[config.mk]
export PLATFORM = asap7
export DESIGN_NAME = pc_gen
export DESIGN_NICKNAME = d
export VERILOG_FILES = /design/src/rtl/pc_pkg.sv /design/src/rtl/pc_gen_next_sel.sv /design/src/rtl/pc_gen.sv
export SDC_FILE = /design/constraint.sdc
export NUM_CORES = 1
export LEC_CHECK = 0
export BUFFER_PORTS_ARGS = -buffer_cell BUFx2_ASAP7_75t_R
export CAP_MARGIN = 20
export CORE_MARGIN = 2
export CORE_UTILIZATION = 46
export CORNER = WC
export DETAILED_ROUTE_END_ITERATION = 7
export GPL_TIMING_DRIVEN = 0
export PLACE_DENSITY = 0.79
export SLEW_MARGIN = 20
export SYNTH_ARGS = -nofsm -noshare
export SYNTH_HDL_FRONTEND = slang
export SYNTH_HIERARCHICAL = 1
export SYNTH_MINIMUM_KEEP_SIZE = 0
export SYNTH_SLANG_ARGS = --single-unit
[constraint.sdc]
# times in ps, capacitances in fF
create_clock -name CLK -period 615 [get_ports CLK]
set_input_delay 123 -clock CLK [delete_from_list [all_inputs] [get_ports CLK]]
set_output_delay 123 -clock CLK [all_outputs]
set_load 0.5 [all_outputs]
[src/rtl/pc_pkg.sv]
// Shared types and constants for the program-counter generator.
// Used by pc_gen and pc_next_sel.
package pc_pkg;

  typedef enum logic [1:0] {
    PC_SRC_PLUS4,
    PC_SRC_TARGET,
    PC_SRC_ALU,
    PC_SRC_EPC
  } pc_src_e;

  typedef enum logic [1:0] {
    PC_BOOT,
    PC_RUN,
    PC_HALT
  } pc_state_e;

  localparam int PC_INC = 4;

endpackage

[src/rtl/pc_gen_next_sel.sv]
// Combinational next-PC selection with target-alignment detection.
// Trap substitution is left to the caller so the mux stays a pure selector.
module pc_next_sel
  import pc_pkg::*;
#(
  parameter int XLEN = 32
) (
  input  pc_src_e          src,
  input  logic [XLEN-1:0]  pc_plus4,
  input  logic [XLEN-1:0]  target,
  input  logic [XLEN-1:0]  alu_result,
  input  logic [XLEN-1:0]  epc,
  output logic [XLEN-1:0]  next_pc,
  output logic             misaligned
);

  logic [XLEN-1:0] jalr_tgt;

  // jalr clears bit0 before the alignment test, so only bit1 can still trap.
  assign jalr_tgt = alu_result & ~XLEN'(1);

  always_comb begin
    next_pc    = pc_plus4;
    misaligned = 1'b0;
    case (src)
      PC_SRC_TARGET: begin
        next_pc    = target;
        misaligned = |target[1:0];
      end
      PC_SRC_ALU: begin
        next_pc    = jalr_tgt;
        misaligned = |jalr_tgt[1:0];
      end
      PC_SRC_EPC:   next_pc = epc;
      default:      next_pc = pc_plus4;
    endcase
  end

endmodule

[src/rtl/pc_gen.sv]
// Program counter with BOOT/RUN/HALT control, stall hold and misaligned-target trap.
// Optional redirect counter enabled by defining PC_GEN_REDIRECT_CNT_EN.
module pc_gen
  import pc_pkg::*;
#(
  parameter int              XLEN         = 32,
  parameter logic [XLEN-1:0] RESET_VECTOR = '0,
  parameter logic [XLEN-1:0] TRAP_VECTOR  = XLEN'('h100)
) (
  input  logic             CLK,
  input  logic             Reset,
  input  logic             Stall,
  input  logic             Halt,
  input  logic [1:0]       PCSrc,
  input  logic [XLEN-1:0]  PCTarget,
  input  logic [XLEN-1:0]  ALUResult,
  output logic [XLEN-1:0]  PC,
  output logic [XLEN-1:0]  PCPlus4,
  output logic             FetchValid,
  output logic [XLEN-1:0]  EPC,
  output logic             TrapPulse,
`ifdef PC_GEN_REDIRECT_CNT_EN
  output logic [31:0]      RedirectCount,
`endif
  output logic             Halted
);

  pc_state_e       state, state_d;
  pc_src_e         src;
  logic [XLEN-1:0] sel_pc, pc_d, epc_d;
  logic            misaligned, trap_d, redirect;

  assign src        = pc_src_e'(PCSrc);
  assign PCPlus4    = PC + XLEN'(PC_INC);
  assign FetchValid = (state == PC_RUN);
  assign Halted     = (state == PC_HALT);

  pc_next_sel #(.XLEN(XLEN)) u_sel (
    .src        (src),
    .pc_plus4   (PCPlus4),
    .target     (PCTarget),
    .alu_result (ALUResult),
    .epc        (EPC),
    .next_pc    (sel_pc),
    .misaligned (misaligned)
  );

  always_comb begin
    state_d  = state;
    pc_d     = PC;
    epc_d    = EPC;
    trap_d   = 1'b0;
    redirect = 1'b0;
    case (state)
      PC_BOOT: state_d = PC_RUN;
      PC_RUN: begin
        if (Halt) begin
          state_d = PC_HALT;
        end else if (!Stall) begin
          redirect = (src != PC_SRC_PLUS4);
          if (misaligned) begin
            pc_d   = TRAP_VECTOR;
            epc_d  = PC;
            trap_d = 1'b1;
          end else begin
            pc_d = sel_pc;
          end
        end
      end
      default: state_d = state;
    endcase
  end

  always_ff @(posedge CLK) begin
    if (Reset) begin
      state     <= PC_BOOT;
      PC        <= RESET_VECTOR;
      EPC       <= '0;
      TrapPulse <= 1'b0;
    end else begin
      state     <= state_d;
      PC        <= pc_d;
      EPC       <= epc_d;
      TrapPulse <= trap_d;
    end
  end

`ifdef PC_GEN_REDIRECT_CNT_EN
  always_ff @(posedge CLK) begin
    if (Reset)
      RedirectCount <= '0;
    else if (redirect && (RedirectCount != 32'hFFFF_FFFF))
      RedirectCount <= RedirectCount + 32'd1;
  end
`else
  logic unused_redirect;
  assign unused_redirect = redirect;
`endif

endmodule

==> results of run 1 <==
power groups by stage:
stage          registers, mW  clock network, mW  logic, mW
2_1_floorplan          0.111                  0     0.0479
5_1_grt                0.107             0.0734     0.0697
3_3_place_gp           0.111                  0     0.0643
6_report               0.107             0.0696     0.0664
4_1_cts                0.107             0.0699     0.0660
3_5_place_dp           0.111                  0     0.0646
what timing repair did:
item | in CTS | in global routing
endpoints found under the setup margin | 36 | 34
gates resized for setup | 39 | 10
setup buffers | 25 | 10
pin swaps | 28 | 12
cell type report:
type	instances	area, µm²
repair buffers	198	15.2
inverters	165	7.32
well taps	94	2.74
fillers	970	66.8
clock inverters	1	0.0729
flip-flops and latches	67	19.5
multi-input cells	394	41.7
clock buffers	14	1.50
plain buffers	83	7.61
cell families (layout without fill, tap and decap cells):
family	count (synthesis)	in the layout	synth area share (%)
AOI/OAI and AO/OA	174	174	24.7
xor gates and xnor gates	19	19	4.09
buffers and inverters	248	461	19.5
DFF	67	67	25.7
and+or+nand+nor	201	201	26.0
worst max-delay path, stage by stage (launching register included):
cell	delay, ps
DFFHQNx1	89
OR4x2	79
OR3x2	61
OR3x1	49
BUFx6f	32
OR4x1	67
XNOR2x1	39
BUFx3	32
cell usage after synthesis:
| master | count |
|---|---|
| AOI21x1 | 1 |
| AO21x2 | 1 |
| OR2x4 | 1 |
| NOR2x2 | 31 |
| OA211x2 | 95 |
| NOR2x1 | 34 |
| NAND2x1 | 63 |
| AND2x2 | 11 |
| AND2x4 | 1 |
| BUFx12f | 6 |
| INVx1 | 165 |
| OR4x2 | 5 |
| BUFx6f | 4 |
| XOR2x2 | 1 |
| XNOR2x2 | 14 |
| AO21x1 | 37 |
| BUFx2 | 70 |
| BUFx4f | 3 |
| OR3x1 | 44 |
| OR3x2 | 1 |
| OA21x2 | 33 |
| OR4x1 | 5 |
| OAI21x1 | 6 |
| AND3x1 | 3 |
| XNOR2x1 | 4 |
| DFFHQNx1 | 67 |
| AOI211x1 | 1 |
| OR2x2 | 2 |
layout by cell type (no fill, tap or decap), types with 6 or more instances in the layout:
cell type    n
BUFx12f      6
BUFx4        9
OR3x1       43
BUFx4f       6
OA211x2     95
INVx1      158
NOR2x2      31
INVx2        7
AO21x1      37
NAND2x1     63
BUFx6f       8
BUFx3       28
DFFHQNx1    67
NOR2x1      34
AND2x2      10
BUFx2      237
XNOR2x2     14
OA21x2      33
OAI21x1      6
how the worst min path moves through the flow:
stage	end	startpoint	depth (start not counted)	slack, ps
global route	state[0]	Halt	2	51
floorplan	PC[0]	PC[0]	2	99
finish	state[0]	Halt	2	56
CTS	state[0]	Halt	2	52
global placement	PC[1]	PC[1]	2	101
detailed placement	PC[1]	PC[1]	2	102
through the flow:
stage               hold slack, ps  cell area, µm²  power, mW  setup slack [ps]  std cells
finish                        55.8            95.6      0.243             -52.7       1016
global route                  51.3            95.6      0.250             -70.5       1016
CTS                           52.4            94.9      0.243             -57.9       1008
detailed placement             102            90.7      0.176             -62.9        968
global placement               101            90.7      0.176             -65.0        968
floorplan                     99.3            76.0      0.159             -24.5        709
per-layer routing:
metal  vias up  wire length (µm)
M1        2630                 -
M2        3464               787
M3         475               981
M4         118               261
M5           0               112
M6           0                 0
M7           -                 0
flip-flops by register name, indices dropped and copies added (netlist names):
signal and flops:
PC 32, state 2, TrapPulse 1, EPC 32
==> impl_results.md, run 1 <==
- Switching portion of total power: between 20% and 30%
- Violated checks: setup timing
- Status: finished, violations left
- Yosys cell types: 28
- Fraction of layout cells with a size suffix above 1: about 54%
- R2R cell count: 15
- Synth Warn #: 33
- Largest net degree at the start of global routing: 11
- Drt first pass iters: 4
- Synth top area share: around a quarter
- Critical path class: register to output port
- Reg power frac: approximately 44%
- Avg Vias per Cell: 6.58
- R2R Path Start: PC[5]
- Critical path origin: PC[5]
- Critical Path AT: 545 ps
- Final worst path period need: between 600 and 700 ps
- Synth Cell Area: between 70 and 80 µm²
- M2 GRT Util: around a fifth
- Worst Tran Pin Value: 90.6 ps
- P_leak: 1430 nW
- Wire per inst: roughly 2.1 µm
- Die height: between 15 and 20 µm
- Routed WL: between 2 and 2.5 mm
- Core area: around 160 µm²
- H-tree levels: 3
- Clock latency at the later pin of the worst-skew pair: 93 ps
- Post-route ant nets: 0
- CP endpoint: PCPlus4[31]
- PnR worst setup slack: -52.7 ps
- Internal: between 0.15 and 0.2 mW
- Drt initial violations: 141
- Die width: between 15 and 20 µm
- PortBufs: 165
- Max-cap viol count: 0
- Peak Freq: ~1.5 GHz
- Area leader, netlist: DFFHQNx1
- Total grt overflow: 0
- Hold Path Class: input port to register
- First-pass GRT wire length: 3.22 mm
- Worst-path fanout max: 7
- Num CTS Buffers: 9
- Hold buffer count at CTS: 0
- Root Buffer: BUFx4
- Critical path data required time: around 490 ps
- Antenna Cells: 0
- Yosys reg bits: 67
- Clock Path Buffers: 2
- Crit share post-route: 109%
- Final setup fails: 29
- Final #Nets: 988
- Die area: about 280 µm²
- GR Util All Layers: under 10%
- CTS sink cnt: 67
- M3 Resource Use GR: 17.6%
- Register-to-register setup slack: -46 ps
- Hpwl dp: about 1.6 mm
- Switch Pwr: about 0.070 mW
- Max Slew Vio Count: 0
- R2R Path End: PC[31]
- Maximum vdd drop: around 1.1 mV
- Fin util: between 50% and 60%
- GR Util M4: under 10%
- RSZ-0062 raised after global routing: yes
- Avg Cell Area, Syn: 0.107 µm²
- Synth top area cells: DFFHQNx1 (26%), OA211x2 (15%), INVx1 (9.5%)
- # rows: 47
- Top Usage Layer GRT: M2
- Critical path startpoint category: register
- Vias in the first global route: roughly 6100
- Worst-case clock skew: 6.89 ps
- Initial core utilization: between 40% and 50%
- DRC viols: 0
- Post-synth net total: just under 800
- Clock-pin slew on the worst setup and hold paths: about 35 ps
- Power per cell area: about 2500 nW/µm²
- Area growth from synthesis to layout: 25.9%
- CTS tree: done
- Vias: roughly 6700
- Routability cong.: 0.556
- Post-synthesis sequential area ratio: between 20% and 30%
- Max_slew headroom: 71.7%
- Io pins: ~170
- Final Hold Viols: 0
- Crit end category: output port
- Combinational Power Share: a little over a quarter
- Final TNS setup: -806 ps
- Clock power share: 28.6%
- Post-Syn Instances: 709
No activity file was read; power rests on OpenSTA's default activity.
==> run 2: changes to the inputs <==
--- a/config.mk
+++ b/config.mk
@@ -13,6 +13,7 @@
 export DETAILED_ROUTE_END_ITERATION = 7
 export GPL_TIMING_DRIVEN = 0
 export PLACE_DENSITY = 0.79
+export SETUP_SLACK_MARGIN = 50.0
 export SLEW_MARGIN = 20
 export SYNTH_ARGS = -nofsm -noshare
 export SYNTH_HDL_FRONTEND = slang
==> run 2 against run 1 <==
  * The run still ends with setup timing unresolved
  * Sequential power is essentially flat
  * Sequential share of layout area is essentially flat
  * First-iteration DRC count shrank 26%
  * Critical path depth is the same
  * Hold slack lost 0.81 ps
  * Via count grew 0.10%
  * Die area is the same
  * Critical endpoint unchanged
  * Largest cell class unchanged
==> impl_results.md, run 2 (synthesis results as in run 1) <==
- Status: finished, violations left
- Violated checks: setup timing
- Hold WS: 55.0 ps (-0.815 ps)
- Post-route ant nets: 0 (unchanged)
- Hold depth: 2 (unchanged)
- R2R Path End: PC[31]
- Routed WL: 2.20 mm (+2.6%)
- DRC viols: 0 (unchanged)
- Worst Path Buf+Inv: 2 (unchanged)
- Final setup fails: 25 (-14%)
- Hpwl dp: 1.65 mm (+1.4%)
- Routed wl M4: 257 µm (-1.5%)
- Vias: 6694 (+0.10%)
- Vias in the first global route: 6011 (-0.97%)
- Peak Freq: 1.50 GHz (+0.13%)
- Crit end category: output port
- Maximum vdd drop: 1.12 mV (+1.8%)
- Largest regs: EPC x32, PC x32, state x2
- Critical path class: register to output port
- P_leak: 1430 nW (+0.38%)
- Worst min-delay path startpoint: Halt
- Die width: 16.9 µm (unchanged)
- Drt first pass iters: 3 (-1)
- R2R Path Start: PC[9]
- Largest net degree at the start of global routing: 12 (+1)
- WHS Endpoint: state[0]
- Overall Power: 0.257 mW (+5.9%)
- DP Cell Count: 968 (unchanged)
- Avg Vias per Cell: 6.63 (+0.70%)
- Final worst path period need: 667 ps (-0.854 ps)
- Register-to-register setup slack: -33 ps (+13 ps)
- Worst-path fanout max: 6 (-1)
- Cell class contributing the biggest share of worst-path delay: simple AND/OR/NAND/NOR gates
- Crit path cell chain: OR4x2 -> OR3x2 -> OR3x1 -> BUFx6f -> OR4x1 -> XNOR2x1 -> BUFx3
- CTS sink cnt: 67 (unchanged)
- PnR worst setup slack: -51.8 ps (+0.854 ps)
- Crit share post-route: 108% (-0.14 points)
- Fin util: 59.0% (+0.13 points)
- Top layer in use: M5
- Area growth from synthesis to layout: 26.2%
- Num CTS Buffers: 9 (unchanged)
- Drt initial violations: 105 (-26%)
- Max Slew Vio Count: 0 (unchanged)
- First-pass GRT wire length: 3.27 mm (+1.5%)
- Clock-pin slew on the worst setup and hold paths: 37 ps (+2 ps)
- RSZ-0062 raised after global routing: yes
- Clock latency at the later pin of the worst-skew pair: 94 ps (about the same)
- Wire per inst: 2.18 µm (+3.2%)
- Final non-filler cell area: 95.8 µm² (+0.21%)
- Pre-CTS WS: -67.4 ps (-4.59 ps)
- Fraction of layout cells with a size suffix above 1: 54.8% (+0.57 points)
- Final TNS setup: -666 ps (+140 ps)
- Final Hold Viols: 0 (unchanged)
- Max-cap viol count: 0 (unchanged)
- Power per cell area: 2690 nW/µm² (+5.7%)
- DR WL M3: 1.00 mm (+2.3%)
- Final #Nets: 981 (-0.71%)
- Non-filler cells, final: 1010 (-0.59%)
- Most frequent cells in the layout: BUFx2 (232), INVx1 (150), OA211x2 (95)
- Initial core utilization: 46.8% (unchanged)
- Critical Path AT: 544 ps (about the same)
- Commonest non-fill, non-tap cell in the layout: BUFx2
- Total grt overflow: 0 (unchanged)
- Clock Path Buffers: 2 (unchanged)
- GR Util All Layers: 9.23% (+0.19 points)
- Die height: 16.9 µm (unchanged)
- # rows: 47 (unchanged)
- Hold Path Class: input port to register
- Worst-case clock skew: 6.92 ps (+0.0360 ps)
- CP peak stage delay: 92 ps (+3 ps)
- Filler cells: 958 (-1.2%)
- PortBufs: 165 (unchanged)
- Critical path data required time: 492 ps (about the same)
- Area after DPL: 90.7 µm² (unchanged)
- Max_slew headroom: 71.7% (about the same)
- Antenna Cells: 0 (unchanged)
- WL M2: 800 µm (+1.7%)
- Worst Tran Pin Value: 90.4 ps (-0.211 ps)
- Io pins: 169 (unchanged)
- Slowest cell on crit path: DFFHQNx1
- Hold buffer count at CTS: 0 (unchanged)
- Routability cong.: 0.577 (+3.8%)
- Root Buffer: BUFx4
- Core area: 162 µm² (unchanged)
- Critical path startpoint category: register
- H-tree levels: 3 (unchanged)
- Die area: 284 µm² (unchanged)
- R2R cell count: 15 (unchanged)
- CTS tree: done
[run 2: worst reg2reg max path, delay by kind of cell (launching register included)]
kind	cells	stage delay (ps)
AND/OR/NAND/NOR	7	326
buffers and inverters	5	106
flip-flops	1	92
AO/OA/AOI/OAI	2	79
XOR/XNOR	1	26
[run 2: layer usage]
layer / global-route usage, % / up-vias
M7: 0 / -
M6: 0 / 0
M2: 19.5 / 3499
M5: 3.81 / 0
M4: 3.50 / 120
M1: - / 2617
M3: 18.1 / 458
[run 2: worst max path at each step]
| stage | start | to | slack, ps | cells after the start |
|---|---|---|---|---|
| floorplan | PC[2] | PC[30] | -25 | 13 |
| finish | PC[2] | PCPlus4[31] | -52 | 7 |
| global placement | PC[2] | PC[30] | -66 | 13 |
| global route | PC[2] | PCPlus4[28] | -70 | 7 |
| CTS | PC[2] | PCPlus4[31] | -59 | 7 |
| detailed placement | PC[2] | PC[30] | -67 | 13 |
[run 2: repair_timing]
action	in CTS	in global routing
pin swaps	33	21
setup buffers	20	6
endpoints found under the setup margin	43	45
resized for setup	31	25
[run 2: power breakdown]
group | internal (mW) | switching (mW) | leakage [nW] | total, mW
logic | 0.0329 | 0.0326 | 1220 | 0.0667
clock network | 0.0455 | 0.0383 | 35.8 | 0.0838
registers | 0.105 | 0.00150 | 171 | 0.107
total | 0.184 | 0.0724 | 1430 | 0.257
[run 2: area by class of cell]
| class | count | area (µm²) | area share (%) |
|---|---|---|---|
| Multi-Input combinational cell | 394 | 41.7 | 43.5 |
| Buffer | 83 | 7.61 | 7.94 |
| Timing Repair Buffer | 191 | 14.8 | 15.4 |
| Clock inverter | 2 | 0.146 | 0.152 |
| Sequential cell | 67 | 19.5 | 20.4 |
| Inverter | 165 | 7.44 | 7.76 |
| Clock buffer | 14 | 1.87 | 1.95 |
| Tap cell | 94 | 2.74 | 2.86 |
